The PDK used here is IHP SG13G2 with a modified .lib file: the timing, capacitance and power values were changed, while the .lef, .gds and wire RC files are unchanged. All results below are for the modified .lib, and differ from what the original PDK gives.

[src/rtl/lcd_bus_monitor.sv]
// Receive-side monitor for the HD44780 write bus: decodes strobes and mirrors the 2x16 DDRAM.
// Define LCD_MON_BUSY_CHECK_EN to enforce instruction busy times and flag writes that violate them.
module lcd_bus_monitor #(
    parameter int unsigned BUSY_CYC  = 2000,
    parameter int unsigned CLEAR_CYC = 76500
) (
    input  logic       clk,
    input  logic       rst,
    input  logic       i_lcd_rs,
    input  logic       i_lcd_rw,
    input  logic       i_lcd_e,
    input  logic [7:0] i_lcd_data,
    input  logic [4:0] i_rd_addr,
    output logic [7:0] o_rd_char,
    output logic [6:0] o_cur_addr,
    output logic       o_disp_on,
    output logic       o_busy,
    output logic       o_cmd_valid,
    output logic [8:0] o_cmd_code,
    output logic       o_err_busy
);

    typedef enum logic [1:0] {StIdle, StClear, StBusy} state_e;

    if (CLEAR_CYC < 32 || BUSY_CYC == 0) begin : g_param_check
        $error("lcd_bus_monitor: CLEAR_CYC must be >= 32 and BUSY_CYC must be > 0");
    end

    state_e     state_q, state_d;
    logic       e_q;
    logic [7:0] mem_q [32];
    logic [7:0] mem_d [32];
    logic [6:0] addr_q, addr_d;
    logic       inc_q, inc_d;
    logic       disp_q, disp_d;
    logic [4:0] sweep_q, sweep_d;
    logic       valid_q, valid_d;
    logic [8:0] code_q, code_d;

    logic       wr_stb;
    logic       fire;
    logic       fire_rs;
    logic [7:0] fire_data;
    logic       is_clear;

    // DDRAM counter step; the two rows are 0x00-0x27 and 0x40-0x67 and wrap into each other.
    function automatic logic [6:0] addr_step(input logic [6:0] a, input logic up);
        if (up) begin
            if (a == 7'h27)      addr_step = 7'h40;
            else if (a == 7'h67) addr_step = 7'h00;
            else                 addr_step = a + 7'd1;
        end else begin
            if (a == 7'h00)      addr_step = 7'h67;
            else if (a == 7'h40) addr_step = 7'h27;
            else                 addr_step = a - 7'd1;
        end
    endfunction

    assign wr_stb   = e_q & ~i_lcd_e & ~i_lcd_rw;
    assign is_clear = fire & ~fire_rs & (fire_data == 8'h01);

`ifdef LCD_MON_BUSY_CHECK_EN
    localparam int unsigned CntMax = (BUSY_CYC > CLEAR_CYC) ? BUSY_CYC : CLEAR_CYC;
    localparam int unsigned CntW   = $clog2(CntMax + 1);

    logic [CntW-1:0] cnt_q, cnt_d;
    logic            err_q, err_d;

    assign fire      = wr_stb & (state_q == StIdle);
    assign fire_rs   = i_lcd_rs;
    assign fire_data = i_lcd_data;

    always_comb begin
        err_d = err_q | (wr_stb & (state_q != StIdle));
        cnt_d = cnt_q;
        if (is_clear) begin
            cnt_d = CntW'(CLEAR_CYC);
        end else if (fire) begin
            cnt_d = CntW'(BUSY_CYC);
        end else if (cnt_q != '0) begin
            cnt_d = cnt_q - 1'b1;
        end
    end

    always_ff @(posedge clk) begin
        if (rst) begin
            cnt_q <= '0;
            err_q <= 1'b0;
        end else begin
            cnt_q <= cnt_d;
            err_q <= err_d;
        end
    end

    assign o_err_busy = err_q;
`else
    logic       pend_v_q, pend_v_d;
    logic       pend_rs_q, pend_rs_d;
    logic [7:0] pend_data_q, pend_data_d;

    // A held strobe runs first once idle; a strobe arriving in that cycle takes its place.
    assign fire      = (state_q == StIdle) & (pend_v_q | wr_stb);
    assign fire_rs   = pend_v_q ? pend_rs_q : i_lcd_rs;
    assign fire_data = pend_v_q ? pend_data_q : i_lcd_data;

    always_comb begin
        pend_v_d    = pend_v_q;
        pend_rs_d   = pend_rs_q;
        pend_data_d = pend_data_q;
        if (wr_stb && (state_q != StIdle || pend_v_q)) begin
            pend_v_d    = 1'b1;
            pend_rs_d   = i_lcd_rs;
            pend_data_d = i_lcd_data;
        end else if (fire && pend_v_q) begin
            pend_v_d = 1'b0;
        end
    end

    always_ff @(posedge clk) begin
        if (rst) begin
            pend_v_q    <= 1'b0;
            pend_rs_q   <= 1'b0;
            pend_data_q <= 8'h00;
        end else begin
            pend_v_q    <= pend_v_d;
            pend_rs_q   <= pend_rs_d;
            pend_data_q <= pend_data_d;
        end
    end

    assign o_err_busy = 1'b0;
`endif

    // FSM: state register
    always_ff @(posedge clk) begin
        if (rst) state_q <= StIdle;
        else     state_q <= state_d;
    end

    // FSM: next state
    always_comb begin
        state_d = state_q;
        unique case (state_q)
            StIdle: begin
                if (is_clear) state_d = StClear;
`ifdef LCD_MON_BUSY_CHECK_EN
                else if (fire) state_d = StBusy;
`endif
            end
            StClear: begin
                if (sweep_q == 5'd31) begin
`ifdef LCD_MON_BUSY_CHECK_EN
                    state_d = (cnt_q == 1) ? StIdle : StBusy;
`else
                    state_d = StIdle;
`endif
                end
            end
            StBusy: begin
`ifdef LCD_MON_BUSY_CHECK_EN
                if (cnt_q <= 1) state_d = StIdle;
`else
                state_d = StIdle;
`endif
            end
            default: state_d = StIdle;
        endcase
    end

    // FSM: outputs
    always_comb begin
        o_busy = (state_q != StIdle);
    end

    always_comb begin
        mem_d   = mem_q;
        addr_d  = addr_q;
        inc_d   = inc_q;
        disp_d  = disp_q;
        sweep_d = sweep_q;
        valid_d = fire;
        code_d  = code_q;
        if (state_q == StClear) begin
            mem_d[sweep_q] = 8'h20;
            sweep_d        = sweep_q + 5'd1;
        end
        if (fire) begin
            code_d = {fire_rs, fire_data};
            if (fire_rs) begin
                if (addr_q[5:4] == 2'b00) mem_d[{addr_q[6], addr_q[3:0]}] = fire_data;
                addr_d = addr_step(addr_q, inc_q);
            end else if (fire_data[7]) begin
                addr_d = fire_data[6:0];
            end else if (fire_data[6] || fire_data[5]) begin
                addr_d = addr_q;
            end else if (fire_data[4]) begin
                if (!fire_data[3]) addr_d = addr_step(addr_q, fire_data[2]);
            end else if (fire_data[3]) begin
                disp_d = fire_data[2];
            end else if (fire_data[2]) begin
                inc_d = fire_data[1];
            end else if (fire_data[1]) begin
                addr_d = 7'h00;
            end else if (fire_data[0]) begin
                addr_d  = 7'h00;
                inc_d   = 1'b1;
                sweep_d = 5'd0;
            end
        end
    end

    always_ff @(posedge clk) begin
        if (rst) begin
            e_q     <= 1'b0;
            addr_q  <= 7'h00;
            inc_q   <= 1'b1;
            disp_q  <= 1'b0;
            sweep_q <= 5'd0;
            valid_q <= 1'b0;
            code_q  <= 9'h000;
            for (int i = 0; i < 32; i++) mem_q[i] <= 8'h20;
        end else begin
            e_q     <= i_lcd_e;
            addr_q  <= addr_d;
            inc_q   <= inc_d;
            disp_q  <= disp_d;
            sweep_q <= sweep_d;
            valid_q <= valid_d;
            code_q  <= code_d;
            mem_q   <= mem_d;
        end
    end

    assign o_rd_char   = mem_q[i_rd_addr];
    assign o_cur_addr  = addr_q;
    assign o_disp_on   = disp_q;
    assign o_cmd_valid = valid_q;
    assign o_cmd_code  = code_q;

endmodule

[config.mk]
export PLATFORM = ihp-sg13g2
export DESIGN_NAME = lcd_bus_monitor
export DESIGN_NICKNAME = d
export VERILOG_FILES = /design/src/rtl/lcd_bus_monitor.sv
export SDC_FILE = /design/constraint.sdc
export NUM_CORES = 1
export LEC_CHECK = 0
export BUFFER_PORTS_ARGS = -buffer_cell sg13g2_buf_1
export CAP_MARGIN = 20
export CELL_PAD_IN_SITES_DETAIL_PLACEMENT = 2
export CELL_PAD_IN_SITES_GLOBAL_PLACEMENT = 2
export CORE_AREA = 20 20 298 301
export DETAILED_ROUTE_END_ITERATION = 8
export DIE_AREA = 0 0 318 321
export GPL_ROUTABILITY_DRIVEN = 0
export HOLD_SLACK_MARGIN = 0.05
export LIB_FILES = /design/modified/sg13g2_stdcell_typ_1p20V_25C.lib
export PLACE_DENSITY = 0.86
export SYNTH_ARGS = -nofsm -noshare
export SYNTH_HDL_FRONTEND = slang
export SYNTH_SLANG_ARGS = --single-unit
[constraint.sdc]
create_clock -name clk -period 2.2 [get_ports clk]
set_input_delay 0.11 -clock clk [delete_from_list [all_inputs] [get_ports clk]]
set_output_delay 0.11 -clock clk [all_outputs]
set_load 0.02 [all_outputs]
[ihp-sg13g2_excerpts/config.mk]
# Some lines of ihp-sg13g2/config.mk
# A value set with ?= is a default, which the design's own settings replace.
export DONT_USE_CELLS += \
sg13g2_lgcp_1 \
sg13g2_sighold \
sg13g2_slgcp_1 \
sg13g2_dfrbp_2
export IO_PLACER_V ?= Metal2
export IO_PLACER_H ?= Metal3
export CORE_MARGIN ?= 17.5
export PLACE_DENSITY ?= 0.65
export MIN_ROUTING_LAYER    ?= Metal2
export MAX_ROUTING_LAYER    ?= Metal5
[ihp-sg13g2_excerpts/tech.lef]
# Some lines of ihp-sg13g2/lef/sg13g2_tech.lef
LAYER Metal2
  TYPE ROUTING ;
  DIRECTION VERTICAL ;
  PITCH 0.48 ;
  WIDTH 0.20 ;
END Metal2
LAYER Metal3
  TYPE ROUTING ;
  DIRECTION HORIZONTAL ;
  PITCH 0.42 ;
  WIDTH 0.20 ;
END Metal3
LAYER Metal4
  TYPE ROUTING ;
  DIRECTION VERTICAL ;
  PITCH 0.48 ;
  WIDTH 0.20 ;
END Metal4
LAYER Metal5
  TYPE ROUTING ;
  DIRECTION HORIZONTAL ;
  PITCH 0.42 ;
  WIDTH 0.20 ;
END Metal5
# Some lines of ihp-sg13g2/lef/sg13g2_stdcell.lef
SITE CoreSite
  CLASS CORE ;
  SIZE 0.48 BY 3.78 ;
END CoreSite
[ihp-sg13g2_excerpts/setRC.tcl]
# Some lines of ihp-sg13g2/setRC.tcl
# Resistance in kohm and capacitance in pF, per um of wire. Final timing uses extracted values instead.
set_layer_rc -layer Metal2 -resistance 2.53519E-03 -capacitance 1.69121E-04
set_layer_rc -layer Metal3 -resistance 1.54329E-03 -capacitance 1.82832E-04
set_layer_rc -layer Metal4 -resistance 6.31424E-04 -capacitance 1.66454E-04
set_layer_rc -layer Metal5 -resistance 6.84051E-04 -capacitance 8.57431E-05
set_wire_rc -signal -resistance 2.07259E-03 -capacitance 1.73072E-04
set_wire_rc -clock -resistance 2.48603E-03 -capacitance 1.44812E-04
[ihp-sg13g2_excerpts/modified/cells.lib]
/* modified .lib: these are not the original PDK's values */
/* Excerpt of the modified library that the flow read. Cells: for some kinds of gate, the type with
   the most instances after synthesis (run 1). It also covers part of the worst setup path after
   synthesis (run 1). Some of that path's arcs have their delay table, with only the index points
   near the path's slews and loads. Where several tables fit an arc's edges, the slowest sets its
   delay; tables that set no delay on this path are left out. The other tables are samples, cut to
   their first index points. Everything else is left out. */
/* /design/modified/sg13g2_stdcell_typ_1p20V_25C.lib (modified) */
library (sg13g2_stdcell_typ_1p20V_25C) {
  delay_model : table_lookup;
  capacitive_load_unit (1,pf);
  leakage_power_unit : "1pW";
  time_unit : "1ns";
  voltage_unit : "1V";
  input_threshold_pct_fall : 50;
  input_threshold_pct_rise : 50;
  nom_voltage : 1.2;
  output_threshold_pct_fall : 50;
  output_threshold_pct_rise : 50;
  slew_lower_threshold_pct_fall : 20;
  slew_lower_threshold_pct_rise : 20;
  slew_upper_threshold_pct_fall : 80;
  slew_upper_threshold_pct_rise : 80;
  power_lut_template (POWER_7x7ds1) {
    variable_1 : input_transition_time;
    variable_2 : total_output_net_capacitance;
  }
  lu_table_template (TIMING_DELAY_7x7ds1) {
    variable_1 : input_net_transition;
    variable_2 : total_output_net_capacitance;
  }
  power_lut_template (passive_POWER_7x1ds1) {
    variable_1 : input_transition_time;
  }
  cell (sg13g2_a21o_1) {
    area : 12.7008;
    pin (X) {
      direction : "output";
      function : "((A1*A2)+B1)";
      timing () {
        related_pin : "A1";
        timing_sense : positive_unate;
        timing_type : combinational;
        when : "!B1";
        cell_fall (TIMING_DELAY_7x7ds1) {
          index_1 ("0.0186, 0.0966, 0.174");
          index_2 ("0.001, 0.0234");
          values ( \
            "0.0533782, 0.0902886", \
            "0.0707101, 0.108013", \
            "0.0823617, 0.120687" \
          );
        }
      }
    }
    pin (A1) {
      direction : "input";
      capacitance : 0.00290781;
      rise_capacitance : 0.00289968;
      fall_capacitance : 0.00291595;
    }
    pin (A2) {
      direction : "input";
      capacitance : 0.00300385;
      rise_capacitance : 0.00305099;
      fall_capacitance : 0.00295671;
    }
    pin (B1) {
      direction : "input";
      capacitance : 0.00281584;
      rise_capacitance : 0.00288468;
      fall_capacitance : 0.00274702;
    }
  }
  cell (sg13g2_a21oi_1) {
    area : 9.072;
    cell_leakage_power : 44.646;
    pin (Y) {
      direction : "output";
      function : "!((A1*A2)+B1)";
    }
    pin (A1) {
      direction : "input";
      capacitance : 0.00322489;
      rise_capacitance : 0.00319493;
      fall_capacitance : 0.00325485;
    }
    pin (A2) {
      direction : "input";
      capacitance : 0.00326295;
      rise_capacitance : 0.00331253;
      fall_capacitance : 0.00321338;
    }
    pin (B1) {
      direction : "input";
      capacitance : 0.00307977;
      rise_capacitance : 0.00315522;
      fall_capacitance : 0.00300434;
    }
  }
  cell (sg13g2_and2_1) {
    area : 9.072;
    cell_leakage_power : 59.1723;
    pin (X) {
      direction : "output";
      function : "(A*B)";
      timing () {
        related_pin : "A";
        timing_sense : positive_unate;
        timing_type : combinational;
        cell_rise (TIMING_DELAY_7x7ds1) {
          index_1 ("0.0186, 0.0966");
          index_2 ("0.001, 0.0234");
          values ( \
            "0.0550269, 0.112118", \
            "0.0817444, 0.139643" \
          );
        }
      }
    }
    pin (A) {
      direction : "input";
      capacitance : 0.00300022;
      rise_capacitance : 0.00300236;
      fall_capacitance : 0.00299807;
    }
    pin (B) {
      direction : "input";
      capacitance : 0.00299262;
      rise_capacitance : 0.00305561;
      fall_capacitance : 0.00292963;
    }
  }
  cell (sg13g2_buf_1) {
    area : 7.2576;
    cell_leakage_power : 65.087;
    pin (X) {
      direction : "output";
      function : "A";
    }
    pin (A) {
      direction : "input";
      capacitance : 0.00230866;
      rise_capacitance : 0.00233858;
      fall_capacitance : 0.00227873;
    }
  }
  cell (sg13g2_buf_4) {
    area : 14.5152;
    pin (X) {
      direction : "output";
      function : "A";
      timing () {
        related_pin : "A";
        timing_sense : positive_unate;
        timing_type : combinational;
        cell_fall (TIMING_DELAY_7x7ds1) {
          index_1 ("0.0186, 0.0966");
          index_2 ("0.001, 0.0936, 0.156");
          values ( \
            "0.0555757, 0.112715, 0.144233", \
            "0.0888621, 0.146899, 0.178556" \
          );
        }
      }
    }
    pin (A) {
      direction : "input";
      capacitance : 0.00377619;
      rise_capacitance : 0.00393638;
      fall_capacitance : 0.00361601;
    }
  }
  cell (sg13g2_dfrbpq_1) {
    area : 48.9888;
    cell_leakage_power : 204.206;
    pin (Q) {
      direction : "output";
      function : "IQ";
      timing () {
        related_pin : "CLK";
        timing_sense : non_unate;
        timing_type : rising_edge;
        cell_fall (TIMING_DELAY_7x7ds1) {
          index_1 ("0.0186, 0.0966, 0.174");
          index_2 ("0.001, 0.0234, 0.039");
          values ( \
            "0.107999, 0.146383, 0.170612", \
            "0.134326, 0.172797, 0.197122", \
            "0.152024, 0.190475, 0.214773" \
          );
        }
      }
    }
    pin (CLK) {
      direction : "input";
      capacitance : 0.00210496;
      rise_capacitance : 0.00225671;
      fall_capacitance : 0.00192791;
      internal_power () {
        rise_power (passive_POWER_7x1ds1) {
          index_1 ("0.0186, 0.0966");
          values ( \
            "0.0127038, 0.0122596" \
          );
        }
      }
    }
    pin (D) {
      direction : "input";
      capacitance : 0.00107891;
      rise_capacitance : 0.00107124;
      fall_capacitance : 0.00108659;
    }
    pin (RESET_B) {
      direction : "input";
      capacitance : 0.00386586;
      rise_capacitance : 0.00387341;
      fall_capacitance : 0.00385957;
    }
    ff (IQ,IQN) {
      clear : "RESET_B'";
      clocked_on : "CLK";
      next_state : "D";
    }
  }
  cell (sg13g2_inv_1) {
    area : 5.4432;
    cell_leakage_power : 25.2013;
    pin (Y) {
      direction : "output";
      function : "!(A)";
      timing () {
        related_pin : "A";
        timing_sense : negative_unate;
        timing_type : combinational;
        cell_rise (TIMING_DELAY_7x7ds1) {
          index_1 ("0.0186, 0.0966");
          index_2 ("0.001, 0.0234, 0.039");
          values ( \
            "0.0164518, 0.0679175, 0.10251", \
            "0.0318667, 0.101903, 0.137874" \
          );
        }
      }
    }
    pin (A) {
      direction : "input";
      capacitance : 0.00223661;
      rise_capacitance : 0.00227698;
      fall_capacitance : 0.00219625;
    }
  }
  cell (sg13g2_mux2_2) {
    area : 19.9584;
    pin (X) {
      direction : "output";
      function : "(!S*A0)+(S*A1)";
      timing () {
        related_pin : "S";
        timing_sense : negative_unate;
        timing_type : combinational;
        when : "(A0 * !A1)";
        cell_rise (TIMING_DELAY_7x7ds1) {
          index_1 ("0.0186, 0.0966, 0.174");
          index_2 ("0.001, 0.0468");
          values ( \
            "0.0854886, 0.137542", \
            "0.107893, 0.159987", \
            "0.121917, 0.173947" \
          );
        }
      }
    }
    pin (A0) {
      direction : "input";
      capacitance : 0.00296613;
      rise_capacitance : 0.00300836;
      fall_capacitance : 0.00292388;
    }
    pin (A1) {
      direction : "input";
      capacitance : 0.00307654;
      rise_capacitance : 0.00311892;
      fall_capacitance : 0.00303416;
    }
    pin (S) {
      direction : "input";
      capacitance : 0.00539513;
      rise_capacitance : 0.0054448;
      fall_capacitance : 0.00534545;
    }
  }
  cell (sg13g2_mux4_1) {
    area : 38.1024;
    cell_leakage_power : 269.685;
    pin (X) {
      direction : "output";
      function : "(A0*(!S0*!S1))+(A1*(S0*!S1))+(A2*(!S0*S1))+(A3*(S0*S1))";
      internal_power () {
        related_pin : "S1";
        rise_power (POWER_7x7ds1) {
          index_1 ("0.0186, 0.0966, 0.174");
          index_2 ("0.001, 0.0234");
          values ( \
            "0.00513116, 0.00533761", \
            "0.00533361, 0.00558367", \
            "0.00552126, 0.00571038" \
          );
        }
      }
    }
    pin (A0) {
      direction : "input";
      capacitance : 0.00297717;
      rise_capacitance : 0.00302369;
      fall_capacitance : 0.00293064;
    }
    pin (A1) {
      direction : "input";
      capacitance : 0.00295292;
      rise_capacitance : 0.00299659;
      fall_capacitance : 0.00290927;
    }
    pin (A2) {
      direction : "input";
      capacitance : 0.00297572;
      rise_capacitance : 0.0030204;
      fall_capacitance : 0.00293105;
    }
    pin (A3) {
      direction : "input";
      capacitance : 0.00304181;
      rise_capacitance : 0.00308523;
      fall_capacitance : 0.00299838;
    }
    pin (S0) {
      direction : "input";
      capacitance : 0.00882619;
      rise_capacitance : 0.0105188;
      fall_capacitance : 0.00713358;
    }
    pin (S1) {
      direction : "input";
      capacitance : 0.00536931;
      rise_capacitance : 0.00542843;
      fall_capacitance : 0.0053102;
    }
  }
  cell (sg13g2_nand2_2) {
    area : 10.8864;
    pin (Y) {
      direction : "output";
      function : "!(A*B)";
      timing () {
        related_pin : "B";
        timing_sense : negative_unate;
        timing_type : combinational;
        cell_fall (TIMING_DELAY_7x7ds1) {
          index_1 ("0.0186, 0.0966");
          index_2 ("0.001, 0.0468, 0.078");
          values ( \
            "0.0321982, 0.127858, 0.19169", \
            "0.0550613, 0.163347, 0.227867" \
          );
        }
      }
    }
    pin (A) {
      direction : "input";
      capacitance : 0.00542387;
      rise_capacitance : 0.00551369;
      fall_capacitance : 0.00533406;
    }
    pin (B) {
      direction : "input";
      capacitance : 0.00554174;
      rise_capacitance : 0.00577374;
      fall_capacitance : 0.00530973;
    }
  }
  cell (sg13g2_nand3_1) {
    area : 9.072;
    cell_leakage_power : 40.105;
    pin (Y) {
      direction : "output";
      function : "!(A*B*C)";
      internal_power () {
        related_pin : "C";
        rise_power (POWER_7x7ds1) {
          index_1 ("0.0186, 0.0966, 0.174");
          index_2 ("0.001, 0.0234");
          values ( \
            "0.0018627, 0.00187214", \
            "0.00169454, 0.00178763", \
            "0.00174198, 0.00174296" \
          );
        }
      }
    }
    pin (A) {
      direction : "input";
      capacitance : 0.00279338;
      rise_capacitance : 0.00282827;
      fall_capacitance : 0.00275849;
    }
    pin (B) {
      direction : "input";
      capacitance : 0.00291921;
      rise_capacitance : 0.00302146;
      fall_capacitance : 0.00281695;
    }
    pin (C) {
      direction : "input";
      capacitance : 0.00288979;
      rise_capacitance : 0.00300724;
      fall_capacitance : 0.00277235;
    }
  }
  cell (sg13g2_nor2_1) {
    area : 7.2576;
    cell_leakage_power : 45.6079;
    pin (Y) {
      direction : "output";
      function : "!(A+B)";
    }
    pin (A) {
      direction : "input";
      capacitance : 0.00349678;
      rise_capacitance : 0.00346401;
      fall_capacitance : 0.00352956;
    }
    pin (B) {
      direction : "input";
      capacitance : 0.00335692;
      rise_capacitance : 0.00344169;
      fall_capacitance : 0.00327214;
    }
  }
  cell (sg13g2_nor2_2) {
    area : 10.8864;
    pin (Y) {
      direction : "output";
      function : "!(A+B)";
      timing () {
        related_pin : "A";
        timing_sense : negative_unate;
        timing_type : combinational;
        cell_rise (TIMING_DELAY_7x7ds1) {
          index_1 ("0.0186, 0.0966");
          index_2 ("0.001, 0.0234, 0.039");
          values ( \
            "0.029152, 0.0785902, 0.112154", \
            "0.0464188, 0.101305, 0.135458" \
          );
        }
      }
    }
    pin (A) {
      direction : "input";
      capacitance : 0.00667382;
      rise_capacitance : 0.00662124;
      fall_capacitance : 0.0067264;
    }
    pin (B) {
      direction : "input";
      capacitance : 0.00644497;
      rise_capacitance : 0.00661379;
      fall_capacitance : 0.00627614;
    }
  }
  cell (sg13g2_o21ai_1) {
    area : 9.072;
    cell_leakage_power : 75.984;
    pin (Y) {
      direction : "output";
      function : "!((A1+A2)*B1)";
      timing () {
        related_pin : "A1";
        timing_sense : negative_unate;
        timing_type : combinational;
        cell_rise (TIMING_DELAY_7x7ds1) {
          index_1 ("0.0186, 0.0966, 0.174");
          index_2 ("0.001, 0.0234");
          values ( \
            "0.0541416, 0.181138", \
            "0.0772321, 0.207386", \
            "0.092246, 0.22985" \
          );
        }
      }
    }
    pin (A1) {
      direction : "input";
      capacitance : 0.00370871;
      rise_capacitance : 0.0038106;
      fall_capacitance : 0.00360681;
    }
    pin (A2) {
      direction : "input";
      capacitance : 0.00367466;
      rise_capacitance : 0.00388029;
      fall_capacitance : 0.00346903;
    }
    pin (B1) {
      direction : "input";
      capacitance : 0.00353059;
      rise_capacitance : 0.00362958;
      fall_capacitance : 0.0034316;
    }
  }
  cell (sg13g2_or2_1) {
    area : 9.072;
    cell_leakage_power : 44.809;
    pin (X) {
      direction : "output";
      function : "(A+B)";
      timing () {
        related_pin : "A";
        timing_sense : positive_unate;
        timing_type : combinational;
        cell_rise (TIMING_DELAY_7x7ds1) {
          index_1 ("0.0186, 0.0966, 0.174");
          index_2 ("0.001, 0.0234");
          values ( \
            "0.030438, 0.0660641", \
            "0.0505064, 0.0864151", \
            "0.0634484, 0.0998266" \
          );
        }
      }
    }
    pin (A) {
      direction : "input";
      capacitance : 0.00232062;
      rise_capacitance : 0.00231174;
      fall_capacitance : 0.0023295;
    }
    pin (B) {
      direction : "input";
      capacitance : 0.00215929;
      rise_capacitance : 0.00220802;
      fall_capacitance : 0.00211055;
    }
  }
  cell (sg13g2_tiehi) {
    area : 7.2576;
    cell_leakage_power : 23.8071;
    pin (L_HI) {
      direction : "output";
      function : "1";
    }
  }
  cell (sg13g2_xnor2_1) {
    area : 14.5152;
    cell_leakage_power : 85.6975;
    pin (Y) {
      direction : "output";
      function : "!(A^B)";
      timing () {
        related_pin : "A";
        timing_sense : non_unate;
        timing_type : combinational;
        cell_rise (TIMING_DELAY_7x7ds1) {
          index_1 ("0.0186, 0.0966, 0.174");
          index_2 ("0.001, 0.0234, 0.039");
          values ( \
            "0.0293739, 0.100664, 0.149227", \
            "0.0442464, 0.118035, 0.166795", \
            "0.0534855, 0.133038, 0.182219" \
          );
        }
      }
    }
    pin (A) {
      direction : "input";
      capacitance : 0.00528448;
      rise_capacitance : 0.00531568;
      fall_capacitance : 0.00525328;
    }
    pin (B) {
      direction : "input";
      capacitance : 0.00478301;
      rise_capacitance : 0.00480303;
      fall_capacitance : 0.00476299;
    }
  }
}
Results with the modified .lib:
## Word level (Yosys, flattened, before mapping)

Index checks and enable logic that the tools add are counted.
W data, S select, Z words.

| word-level totals | value |
|---|---|
| register bits after elaboration | 293 |
| bits in latches | 0 |
| RAM bits | 0 |
| ROM bits | 0 |
| output and inout bits | 28 |
| logic and storage cells | 146 |
| memories kept | 0 |

| operators by class | value |
|---|---|
| add/subtract/negate cells | 3 |
| $mul | 0 |
| divide/modulo/power cells | 0 |
| $lt $le $gt $ge | 5 |
| equal/unequal tests | 12 |
| shift-type cells | 0 |
| mux-type cells | 47 |
| bitwise operators | 19 |
| reduce and logical (&&, ||, !) cells | 17 |

Operators with widths:

| kind | number |
|---|---|
| $mux W256 | 4 |
| $bwmux W256 | 1 |
| $and A224 B224 Y224 | 1 |
| $not A224 Y224 | 1 |
| $mux W7 | 15 |
| $demux W8 S5 | 2 |
| $mux W5 | 10 |
| $bmux W8 S5 | 1 |
| $mux W8 | 5 |
| $or A32 B32 Y32 | 1 |
| $ge A6 B6 Y1 const B | 3 |
| $not A5 Y6 | 3 |
| $eq A7 B7 Y1 const B | 2 |
| $lt A6 B1 Y1 const B | 2 |
| $eq A8 B1 Y1 const B | 1 |
| $reduce_and A8 Y1 | 1 |
| $add A7 B1 Y7 const B | 1 |
| $eq A7 B6 Y1 const B | 1 |
| $logic_not A7 Y1 | 1 |
| $not A1 Y1 | 7 |
| $sub A7 B1 Y7 const B | 1 |
| $mux W1 | 6 |
| $reduce_and A6 Y1 | 1 |
| $reduce_bool A2 Y1 | 3 |
| other kinds (18) | 29 |

## Longest topological paths before layout

Gate-level depths: netlist (run 1).

| logic depth | value |
|---|---|
| depth in word-level cells | 12 |
| mapped depth | 12 |

## Worst setup path before layout (run 1)

Ideal clock, no wire load.

| timing path | value |
|---|---|
| path type | register to register |
| from | register pend_v_q |
| to | register mem_q[205] (netlist bit) |
| setup time | 0.081 ns |
| arrival | 0.971 ns |
| setup slack | 1.148 ns |
| stages on the path, launching flop included | 13 |
| buffers on the path | 6 |
| clock period less this slack | 1.052 ns |
| cells stage by stage | dfrbpq_1 buf_8 mux2_2 buf_8 and2_1 buf_8 nand4_1 buf_4 buf_16 nor2_2 buf_8 nand2_2 a21o_1 |

| between the ends | value |
|---|---|
| longest elaborated chain between the ends | 5 |
| elaborated cells between the ends (all ways) | 8 |
| those cells by class | mux: 6; bitwise: 2 |

Ends and longest elaborated chain:

| what | line | text |
|---|---|---|
| start, declared | 97 | `logic pend_v_q, pend_v_d;` |
| start signal, assigned | 125 | `pend_v_q <= pend_v_d;` |
| $mux W8 | 104 | `assign fire_data = pend_v_q ? pend_data_q : i_lcd_data;` |
| $bwmux W256 | 190 | `if (addr_q[5:4] == 2'b00) mem_d[{addr_q[6], addr_q[3:0]}] = fire_data;` |
| $mux W256 | 190 |  |
| $mux W256 | 189 | `if (fire_rs) begin` |
| $mux W256 (*) | 187 | `if (fire) begin` |
| end signal, assigned | 230 | `mem_q <= mem_d;` |
| end, declared | 31 | `logic [7:0] mem_q [32];` |

Every way passes the cells marked *; elsewhere a longest branch is shown, timed or not.
A chain may end at the register's enable or synchronous reset.

## Worst setup path in the final report (run 1)

| timing path | value |
|---|---|
| from | register pend_v_q |
| to | register mem_q[242] (netlist bit) |

The elaborated chain is that of the path after synthesis.

## Cells and area after synthesis (run 1), for the excerpt's cell types

Instances and area:

| library cell | number | area (um^2) |
|---|---|---|
| dfrbpq_1 | 292 | 14304.7 |
| nand3_1 | 248 | 2249.9 |
| a21oi_1 | 245 | 2222.6 |
| buf_1 | 94 | 682.2 |
| mux4_1 | 79 | 3010.1 |
| nand2_2 | 42 | 457.2 |
| nor2_1 | 42 | 304.8 |
| a21o_1 | 40 | 508.0 |
| or2_1 | 37 | 335.7 |
| nor2_2 | 33 | 359.3 |
| buf_4 | 27 | 391.9 |
| and2_1 | 18 | 163.3 |
| inv_1 | 12 | 65.3 |
| o21ai_1 | 10 | 90.7 |
| xnor2_1 | 8 | 116.1 |
| mux2_2 | 1 | 20.0 |
| tiehi | 1 | 7.3 |
| types not in the excerpt (21) | 516 | 5359.6 |
| total | 1745 | 30648.7 |

## Slew, load and delay along the worst setup path after synthesis (run 1)

Ideal clock, no wire load.

| start of the path | value |
|---|---|
| path type | register to register |
| launch clock arrival | 0.0000 ns |

Arcs:

| library cell | timing arc | transitions | input slew (ns) | load capacitance (pF) | arc delay (ns) | arrival at the output (ns) |
|---|---|---|---|---|---|---|
| dfrbpq_1 | CLK->Q | rise->fall | 0.0000 | 0.0086 | 0.1147 | 0.1147 |
| buf_8 | A->X | fall->fall | 0.0254 | 0.0195 | 0.0648 | 0.1795 |
| mux2_2 | S->X | fall->rise | 0.0206 | 0.0089 | 0.0950 | 0.2745 |
| buf_8 | A->X | rise->rise | 0.0270 | 0.0233 | 0.0611 | 0.3357 |
| and2_1 | A->X | rise->rise | 0.0227 | 0.0089 | 0.0765 | 0.4122 |
| buf_8 | A->X | rise->rise | 0.0416 | 0.0121 | 0.0635 | 0.4757 |
| nand4_1 | D->Y | rise->fall | 0.0185 | 0.0036 | 0.0996 | 0.5753 |
| buf_4 | A->X | fall->fall | 0.0811 | 0.0311 | 0.1010 | 0.6763 |
| buf_16 | A->X | fall->fall | 0.0356 | 0.0571 | 0.0723 | 0.7486 |
| nor2_2 | A->Y | fall->rise | 0.0241 | 0.0089 | 0.0479 | 0.7965 |
| buf_8 | A->X | rise->rise | 0.0448 | 0.0434 | 0.0759 | 0.8724 |
| nand2_2 | B->Y | rise->fall | 0.0320 | 0.0029 | 0.0402 | 0.9126 |
| a21o_1 | A1->X | fall->fall | 0.0423 | 0.0011 | 0.0588 | 0.9714 |

| end of the path | value |
|---|---|
| arrival | 0.9714 ns |
| data required time | 2.1193 ns |
| setup slack | 1.1479 ns |

Results with the modified .lib:
==> results.sh, run 1 <==
export IMPL_netlist_top_cells_area="dfrbpq_1 (47%), mux4_1 (9.8%), nand3_1 (7.3%), a21oi_1 (7.3%), nand2_1 (5.9%)"
export IMPL_syn_area_um2=30600
export IMPL_core_um2=76600
export IMPL_arrival_ns=1.88
export IMPL_postCtsSetupRepairBufs=0
export IMPL_die_y_um=321
export IMPL_rr_startpoint="pend_v_q"
export IMPL_power_switching_mw=1.93
export IMPL_clock_power_share_pct=32.6
export IMPL_hold_path_class="primary input to flop"
export IMPL_tightestPinTransition_ns=0.652
export IMPL_ant_nets=0
export IMPL_tapCellCount=0
export IMPL_metal3_usage_pct=15.0
export IMPL_drt_initial_drc_count=758
export IMPL_cap_violations=0
export IMPL_htreeDepth=3
export IMPL_p_comb_share_pct=3.9
export IMPL_placedCellCount=2015
export IMPL_metal2_usage_pct=25.5
export IMPL_final_nets=2082
export IMPL_power_density_nw_per_um2=381
export IMPL_fin_util_pct=44.3
export IMPL_yosys_warnings=1
export IMPL_cts_max_path_buffers=3
export IMPL_area_growth_synth_to_final_pct=10.7
export IMPL_cts_hold_buffers=1
export IMPL_critical_path_required_ns=2.35
export IMPL_syn_avg_cell_area_um2=17.6
export IMPL_status="finished clean"
export IMPL_postCtsResizedCells=0
export IMPL_synthCells=1745
export IMPL_drt_vias_per_instance=6.61
export IMPL_fp_dieW_um=318
export IMPL_pwr_share_seq_pct=63.5
export IMPL_n_antenna_cell=0
export IMPL_gr_usage_metal4_pct=0.234
export IMPL_cts_buffers=46
export IMPL_overflow=0
export IMPL_cts_root_buffer="buf_16"
export IMPL_cp_startpoint="pend_v_q"
export IMPL_clkTransAtPathRegs_ns=0.02
export IMPL_period_needed_ns=1.73
export IMPL_yosys_cell_types_count=38
export IMPL_antenna_found_initial=0
export IMPL_clock_skew_final_ns=0.00746
export IMPL_vias=13647
export IMPL_grt_total_usage_pct=9.90
export IMPL_crit_path_max_fanout=8
export IMPL_synth_area_leader_cell="dfrbpq_1"
export IMPL_setup_viol_count_final=0
export IMPL_drive_above_1_share_pct=7.07
export IMPL_setup_tns_ns=0
export IMPL_finalHoldViolCount=0
export IMPL_yosysTopAreaCellShare_pct=46.7
export IMPL_fin_cells=2066
export IMPL_ys_seq_area_share_pct=46.7
export IMPL_start_util_pct=40.0
export IMPL_worstSetupEndpointType="flop"
export IMPL_port_buffers=44
export IMPL_crit_type="flop to flop"
export IMPL_fin_crit_sh_pct=78.6
export IMPL_io_pins=46
export IMPL_p_leak_nw=1160
export IMPL_fmax_mhz=578
export IMPL_rows=73
export IMPL_busiest_layer="Metal2"
export IMPL_p_int_mw=11.0
export IMPL_peakVddDrop_mv=17.0
export IMPL_dpl_hpwl_mm=58.5
export IMPL_wl_per_cell_um=37.9
export IMPL_grt_max_degree=9
export IMPL_first_global_vias=14534
export IMPL_wl_mm=78.4
export IMPL_power_total_mw=12.9
export IMPL_maxSlewHeadroom_pct=74.0
export IMPL_rsz0062_at_grt="false"
export IMPL_cts_sinks=292
export IMPL_cts_tree="done"
export IMPL_swShare_pct=14.9
export IMPL_hp_start="i_lcd_data[4]"
export IMPL_grt_pass1_wl_mm=116
export IMPL_drcViolationCount=0
export IMPL_start_kind="flop"
export IMPL_dieArea_um2=102000
export IMPL_slew_viol_final=0
export IMPL_clock_latency_ns=0.24
export IMPL_dr_pass1_iters=5
export IMPL_drv_fanout=0
export IMPL_ys_ff_latch=292
-- state kept, by name, summed over array words and instances (netlist names), 5 cells and up --
signal and count:
pend_data_q 8, o_cmd_code 9, sweep_q 5, mem_q 256, o_cur_addr 7
-- per-stage QoR --
step	hold WS, ns	area (um^2)	setup slack (ns)
2_1_floorplan	0.173	32800	1.15
3_3_place_gp	0.198	31700	0.507
3_5_place_dp	0.205	31700	0.478
4_1_cts	0.0547	33900	0.451
5_1_grt	0.0614	33900	0.326
6_report	0.0914	33900	0.470
-- metal layers --
metal | share of wire (%) | wire, um
Metal2 | 55 | 43000
Metal3 | 42 | 33300
Metal4 | 2.7 | 2100
Metal5 | 0.0077 | 6
-- critical path, cell delays in order (launching register included) --
cell and delay, ns:
dfrbpq_1 0.13, buf_1 0.14, mux2_2 0.15, and2_1 0.12
nand4_1 0.55, buf_2 0.24, nor2_2 0.16, nand2_1 0.11
a21oi_1 0.04
-- placed cells by master, fill, tap and decap left out, drive strengths merged, types with 34 or more instances in the layout --
cell / count
dfrbpq: 292
tiehi: 292
nand2: 290
buf: 268
nand3: 248
a21oi: 245
mux4: 79
nor2: 75
a21o: 40
or2: 37
nand3b: 34
-- power groups by stage --
stage | clock network [mW] | logic (mW) | registers [mW]
finish | 4.22 | 0.497 | 8.20
floorplan | 0 | 0.343 | 8.26
global placement | 0 | 0.467 | 8.26
CTS | 4.23 | 0.480 | 8.20
detailed placement | 0 | 0.476 | 8.26
global route | 4.42 | 0.540 | 8.20
-- logic make-up after synthesis --
family          share of synthesized area, %
simple gates                            22.3
compound gates                          9.60
flops                                   46.7
buf+inv                                 9.18
mux                                     11.7
xor+xnor                               0.474
other cells                           0.0474
-- area by class of cell --
class	count	area [um^2]
tie	293	2130
clock inverter	1	10.9
timing repair buffer	220	1680
inverter	12	65.3
sequential	292	14300
fill	4902	42600
multi-input combinational	1199	13500
clock buffer	49	2220
-- worst paths after layout --
check	cells past startpoint	slack [ns]	endpoint
setup / recovery	8	0.47	mem_q[242]
hold / removal	3	0.09	pend_data_q[4]
setup reg to reg	8	0.47	mem_q[242]
hold reg to reg	2	0.21	mem_q[219]
-- synth_stat cells (all sizes together) --
cell type,n
or4,4
nand2b,8
nand2,290
tielo,1
and4,2
a21oi,245
a21o,40
xor2,2
nor2,75
nand4,10
dfrbpq,292
a221oi,6
tiehi,1
nor4,5
o21ai,10
buf,240
nor3,22
nor2b,18
or2,37
xnor2,8
nand3,248
mux4,79
and2,18
mux2,32
nand3b,34
or3,1
and3,2
a22oi,3
inv,12
Power figures use the tool's default switching activity.
==> run 2, diff against run 1 <==
ABC_AREA = 1   (was unset)
CORE_AREA = 20 20 315 318   (was 20 20 298 301)
DIE_AREA = 0 0 335 338   (was 0 0 318 321)
PLACE_DENSITY = 0.87   (was 0.86)
clock period = 1.6 ns   (was 2.2 ns; I/O delays follow)
Results with the modified .lib:
==> results.sh, run 2 <==
export IMPL_clkTransAtPathRegs_ns=0.02
export IMPL_power_density_nw_per_um2=482
export IMPL_synthCells=2146
export IMPL_dpl_hpwl_mm=72.6
export IMPL_drv_fanout=0
export IMPL_area_growth_synth_to_final_pct=9.38
export IMPL_die_y_um=338
export IMPL_tightestPinTransition_ns=0.513
export IMPL_dieArea_um2=113000
export IMPL_yosys_cell_types_count=35
export IMPL_antenna_found_initial=0
export IMPL_vias=17307
export IMPL_worst_path_buf_inv=7
export IMPL_overflow=0
export IMPL_drt_vias_per_instance=6.56
export IMPL_io_pins=46
export IMPL_layout_cells_most_common="a21oi_1"
export IMPL_final_nets=2656
export IMPL_cts_max_path_buffers=3
export IMPL_top_register="mem_q"
export IMPL_drcViolationCount=0
export IMPL_ant_nets=0
export IMPL_yosys_warnings=1
export IMPL_ys_ff_latch=292
export IMPL_clock_skew_final_ns=0.00539
export IMPL_placedCellCount=2576
export IMPL_grt_total_usage_pct=11.2
export IMPL_power_total_mw=18.2
export IMPL_setup_tns_ns=0
export IMPL_yosysTopAreaCellShare_pct=41.4
export IMPL_wl_mm=97.5
export IMPL_worstPathCellList="dlygate4sd3_1 -> buf_1 -> nor3_2 -> inv_2 -> a21oi_2 -> inv_4 -> nor3_2 -> nand2_2 -> buf_2 -> buf_2 -> nor2_2 -> buf_1 -> a21oi_1 -> nor3_1"
export IMPL_peakVddDrop_mv=11.7
export IMPL_n_antenna_cell=0
export IMPL_setup_viol_count_final=0
export IMPL_tapCellCount=0
export IMPL_ys_seq_area_share_pct=41.4
export IMPL_hold_path_class="flop to flop"
export IMPL_netlist_top_cells_area="dfrbpq_1 (41%), a21oi_1 (13%), nor3_2 (10%), nor3_1 (6.9%), buf_8 (4.5%)"
export IMPL_synth_area_leader_cell="dfrbpq_1"
export IMPL_cts_root_buffer="buf_16"
export IMPL_synth_top_cells_by_count="a21oi_1 (510), dfrbpq_1 (292), nor3_1 (261), nor3_2 (216), nand2_1 (138)"
export IMPL_cp_top_family="buffers and inverters"
export IMPL_syn_avg_cell_area_um2=16.1
export IMPL_cts_buffers=46
export IMPL_critical_path_max_stage_delay_ns=0.32
export IMPL_synth_top_flop_cell="dfrbpq_1"
export IMPL_rows=78
export IMPL_nFillCells=5769
export IMPL_worstSetupEndpointType="flop"
export IMPL_syn_area_um2=34500
export IMPL_htreeDepth=3
export IMPL_largest_register_ffs=256
export IMPL_port_buffers=44
export IMPL_crit_type="primary input to flop"
export IMPL_fmax_mhz=688
export IMPL_start_kind="primary input"
export IMPL_fin_cells=2640
export IMPL_wl_per_cell_um=36.9
export IMPL_p_leak_nw=1350
export IMPL_fin_crit_sh_pct=90.8
export IMPL_period_needed_ns=1.45
export IMPL_grt_max_degree=9
export IMPL_crit_slowest_cell="dlygate4sd3_1"
export IMPL_clock_latency_ns=0.24
export IMPL_rsz0062_at_grt="false"
export IMPL_multi_input_area_um2=14800
export IMPL_cts_tree="done"
export IMPL_first_global_vias=18181
export IMPL_grt_pass1_wl_mm=145
export IMPL_slew_viol_final=0
export IMPL_postCtsResizedCells=0
export IMPL_critical_path_required_ns=1.75
export IMPL_maxSlewHeadroom_pct=79.6
export IMPL_finalHoldViolCount=0
export IMPL_arrival_ns=1.60
export IMPL_drive_above_1_share_pct=15.1
export IMPL_mostFrequentLayoutCells="a21oi_1 (510), buf_1 (354), dfrbpq_1 (292), tiehi (292), nor3_1 (261)"
export IMPL_drt_initial_drc_count=1090
export IMPL_yosysMostFrequentCell="a21oi_1"
export IMPL_crit_path_max_fanout=7
export IMPL_cts_sinks=292
export IMPL_fp_dieW_um=335
export IMPL_status="finished clean"
export IMPL_seq_area_um2=14300
export IMPL_start_util_pct=39.7
export IMPL_dr_pass1_iters=5
export IMPL_core_um2=86900
export IMPL_cap_violations=0
## run 2: cell types whose count changed after synthesis, moves of 31 or more
cell / previous run / this run
a21oi_1: 245 / 510
nor3_1: 22 / 261
nand3_1: 248 / 19
nor3_2: 0 / 216
nand2_1: 248 / 138
o21ai_1: 10 / 111
inv_1: 12 / 106
mux4_1: 79 / 0
a21o_1: 40 / 1
nand2_2: 42 / 6
nand3b_1: 34 / 1
or2_1: 37 / 6
## run 2: logic make-up (layout without fill, tap and decap cells)
logic type	after synthesis	in the layout	share of synthesized area, %
buf+inv	401	604	15.6
mux	14	14	0.736
simple gates	759	759	23.8
other cells	2	293	0.0421
compound gates	669	669	18.0
xor+xnor	9	9	0.379
flops	292	292	41.4
## run 2: where the power goes
group	switching [mW]	internal [mW]	total (mW)
registers	0.0104	11.3	11.3
clock network	2.30	3.62	5.92
logic	0.801	0.196	0.997
total	3.12	15.1	18.2
## run 2: area by class of cell
| cell class | instances | share of cell area, % |
|---|---|---|
| clock buffer | 49 | 5.89 |
| clock inverter | 1 | 0.0288 |
| inverter | 121 | 1.86 |
| multi-input combinational | 1451 | 39.2 |
| sequential | 292 | 37.9 |
| tie | 293 | 5.63 |
| timing repair buffer | 433 | 9.47 |
## run 2: worst paths after layout
| kind | startpoint | end | depth (start not counted) | slack, ns |
|---|---|---|---|---|
| hold / removal | mem_q[219] | mem_q[219] | 2 | 0.20 |
| setup / recovery | i_lcd_e | mem_q[122] | 14 | 0.15 |
| setup reg to reg | pend_v_q | mem_q[30] | 7 | 0.20 |
| hold reg to reg | mem_q[219] | mem_q[219] | 2 | 0.20 |
## run 2: stage by stage
stage | hold slack [ns] | worst slack (ns) | cell area, um^2 | util, %
after floorplan | 0.143 | 0.664 | 36600 | -
after global placement | 0.195 | 0.234 | 35300 | 40.6
after detailed placement | 0.199 | 0.189 | 35300 | 40.6
after CTS | 0.204 | 0.0989 | 37700 | 43.4
after global routing | 0.213 | 0.0564 | 37800 | 43.4
final | 0.204 | 0.147 | 37800 | 43.4
## run 2: tightest hold or removal path: cells and delay by family, from the launching register on
kind,cells,cell delay (ns)
compound gates,1,0.04
flops,1,0.12
simple gates,1,0.02
## run 2: per-layer routing
metal / routed length, um / global-route usage, % / vias to the layer above / part of all wire [%]
Metal1: - / - / 8343 / -
Metal2: 53000 / 29.1 / 8490 / 54
Metal3: 40300 / 16.5 / 474 / 41
Metal4: 4180 / 0.581 / 0 / 4.3
Metal5: 0 / 0 / - / 0
## run 2: timing repair
item	CTS	global route
endpoints found under the setup margin	0	1
hold buffers	11	0
hold endpoints to repair	11	0
setup buffers	0	3
==> run 3, diff against run 2 <==
CORE_AREA = 20 20 305 308   (was 20 20 315 318)
DIE_AREA = 0 0 325 328   (was 0 0 335 338)
PLACE_DENSITY = 0.92   (was 0.87)
Results with the modified .lib:
==> results.sh, run 3 (same netlist as run 2, synthesis figures left out) <==
export IMPL_status="finished clean"
export IMPL_dieArea_um2=107000
export IMPL_die_y_um=328
export IMPL_drv_fanout=0
export IMPL_grt_pass1_wl_mm=163
export IMPL_cts_tree="done"
export IMPL_arrival_ns=1.47
export IMPL_period_needed_ns=1.55
export IMPL_mostFrequentLayoutCells="a21oi_1 (510), buf_1 (337), dfrbpq_1 (292), tiehi (292), nor3_1 (261)"
export IMPL_finalHoldViolCount=0
export IMPL_fp_dieW_um=325
export IMPL_slew_viol_final=0
export IMPL_metal2_usage_pct=36.3
export IMPL_top_register="mem_q"
export IMPL_start_util_pct=42.8
export IMPL_metal3_usage_pct=18.1
export IMPL_wl_metal3_mm=43.2
export IMPL_grt_max_degree=9
export IMPL_wl_per_cell_um=42.7
export IMPL_cts_max_path_buffers=3
export IMPL_busiest_layer="Metal2"
export IMPL_pwr_share_seq_pct=61.6
export IMPL_largest_register_ffs=256
export IMPL_setup_viol_count_final=0
export IMPL_start_kind="primary input"
export IMPL_wl_mm=112
export IMPL_final_nets=2647
export IMPL_dpl_hpwl_mm=76.5
export IMPL_worstSetupEndpointType="output port"
export IMPL_drive_above_1_share_pct=15.5
export IMPL_clock_power_share_pct=32.7
export IMPL_io_pins=46
export IMPL_tightestPinTransition_ns=0.547
export IMPL_cap_violations=0
export IMPL_htreeDepth=3
export IMPL_first_global_vias=18977
export IMPL_p_leak_nw=1190
export IMPL_clock_skew_final_ns=0.00746
export IMPL_drt_initial_drc_count=1560
export IMPL_overflow=0
export IMPL_vias=19086
export IMPL_design_area_um2=37700
export IMPL_core_um2=80700
export IMPL_place_area_um2=35300
export IMPL_fmax_mhz=646
export IMPL_crit_type="primary input to output port"
export IMPL_setup_tns_ns=0
export IMPL_drt_vias_per_instance=7.25
export IMPL_fin_crit_sh_pct=96.8
export IMPL_clkTransAtPathRegs_ns=0.02
export IMPL_peakVddDrop_mv=10.2
export IMPL_tapCellCount=0
export IMPL_n_antenna_cell=0
export IMPL_placedCellCount=2567
export IMPL_grt_total_usage_pct=13.5
export IMPL_ant_nets=0
export IMPL_p_int_mw=15.1
export IMPL_p_comb_share_pct=5.7
export IMPL_gr_usage_metal4_pct=1.68
export IMPL_dr_pass1_iters=7
export IMPL_cts_sinks=292
export IMPL_clock_latency_ns=0.25
export IMPL_cts_root_buffer="buf_16"
export IMPL_dr_wl_metal4_mm=10.4
export IMPL_swShare_pct=17.7
export IMPL_metal2Wirelength_mm=58.8
export IMPL_hold_path_class="primary input to flop"
export IMPL_port_buffers=44
export IMPL_critical_path_required_ns=1.52
export IMPL_power_switching_mw=3.24
export IMPL_antenna_found_initial=0
export IMPL_crit_path_max_fanout=8
export IMPL_area_growth_synth_to_final_pct=9.22
export IMPL_place_ws_ns=0.0535
export IMPL_rows=75
export IMPL_maxSlewHeadroom_pct=78.2
export IMPL_power_density_nw_per_um2=486
export IMPL_power_total_mw=18.3
export IMPL_fin_cells=2631
export IMPL_layout_cells_most_common="a21oi_1"
export IMPL_drcViolationCount=0
export IMPL_fin_ws_ns=0.0520
export IMPL_cts_buffers=46
[run 3: changes by cell type in the layout (fill, tap and decap cells not counted), sizes merged]
cell | before | now
buf | 471 | 463
dlygate4sd3 | 11 | 10
[run 3: path summary, 6_finish.rpt]
| check | cells past startpoint | start | slack [ns] | end |
|---|---|---|---|---|
| worst max-delay path | 11 | i_rd_addr[2] | 0.05 | o_rd_char[6] |
| worst min-delay path | 6 | i_lcd_rw | 0.11 | pend_v_q |
| worst max register to register | 12 | pend_v_q | 0.09 | o_cur_addr[1] |
| worst min register to register | 2 | mem_q[127] | 0.20 | mem_q[127] |
[run 3: what timing repair did]
item,in CTS,in global routing
setup buffers,0,4
endpoints found under the setup margin,0,18
hold endpoints to repair,10,0
hold buffers,10,0
gates resized for setup,0,3
[run 3: metrics by stage]
stage	hold WS, ns	utilization (%)
2_1_floorplan	0.143	-
3_3_place_gp	0.196	43.7
3_5_place_dp	0.200	43.7
4_1_cts	0.0673	46.7
5_1_grt	0.0940	46.7
6_report	0.112	46.7
[run 3: layout make-up]
type	count	area, um^2
tie cells	293	2130
clock inverters	1	10.9
clock buffers	49	2220
repair buffers	424	3520
inverters	121	702
fillers	5229	43000
multi-input cells	1451	14800
flip-flops and latches	292	14300
[run 3: power groups by stage]
stage | clock, mW | sequential, mW | combinational [mW]
2_1_floorplan | 0 | 11.4 | 0.632
4_1_cts | 5.95 | 11.3 | 0.984
6_report | 5.99 | 11.3 | 1.05
3_5_place_dp | 0 | 11.4 | 0.928
3_3_place_gp | 0 | 11.4 | 0.891
5_1_grt | 6.25 | 11.3 | 1.13
[run 3: layer usage]
layer   share of wire (%)  vias up
Metal4                9.3       23
Metal1                  -     8315
Metal2                 52     9664
Metal3                 38     1084
Metal5              0.070        -
[run 3: critical path, stage by stage]
cell	delay, ns
buf_1	0.12
buf_1	0.20
buf_1	0.22
buf_1	0.20
o21ai_1	0.10
a21oi_1	0.06
nor3_1	0.05
nor2_1	0.13
a221oi_1	0.08
a21oi_1	0.08
buf_1	0.13
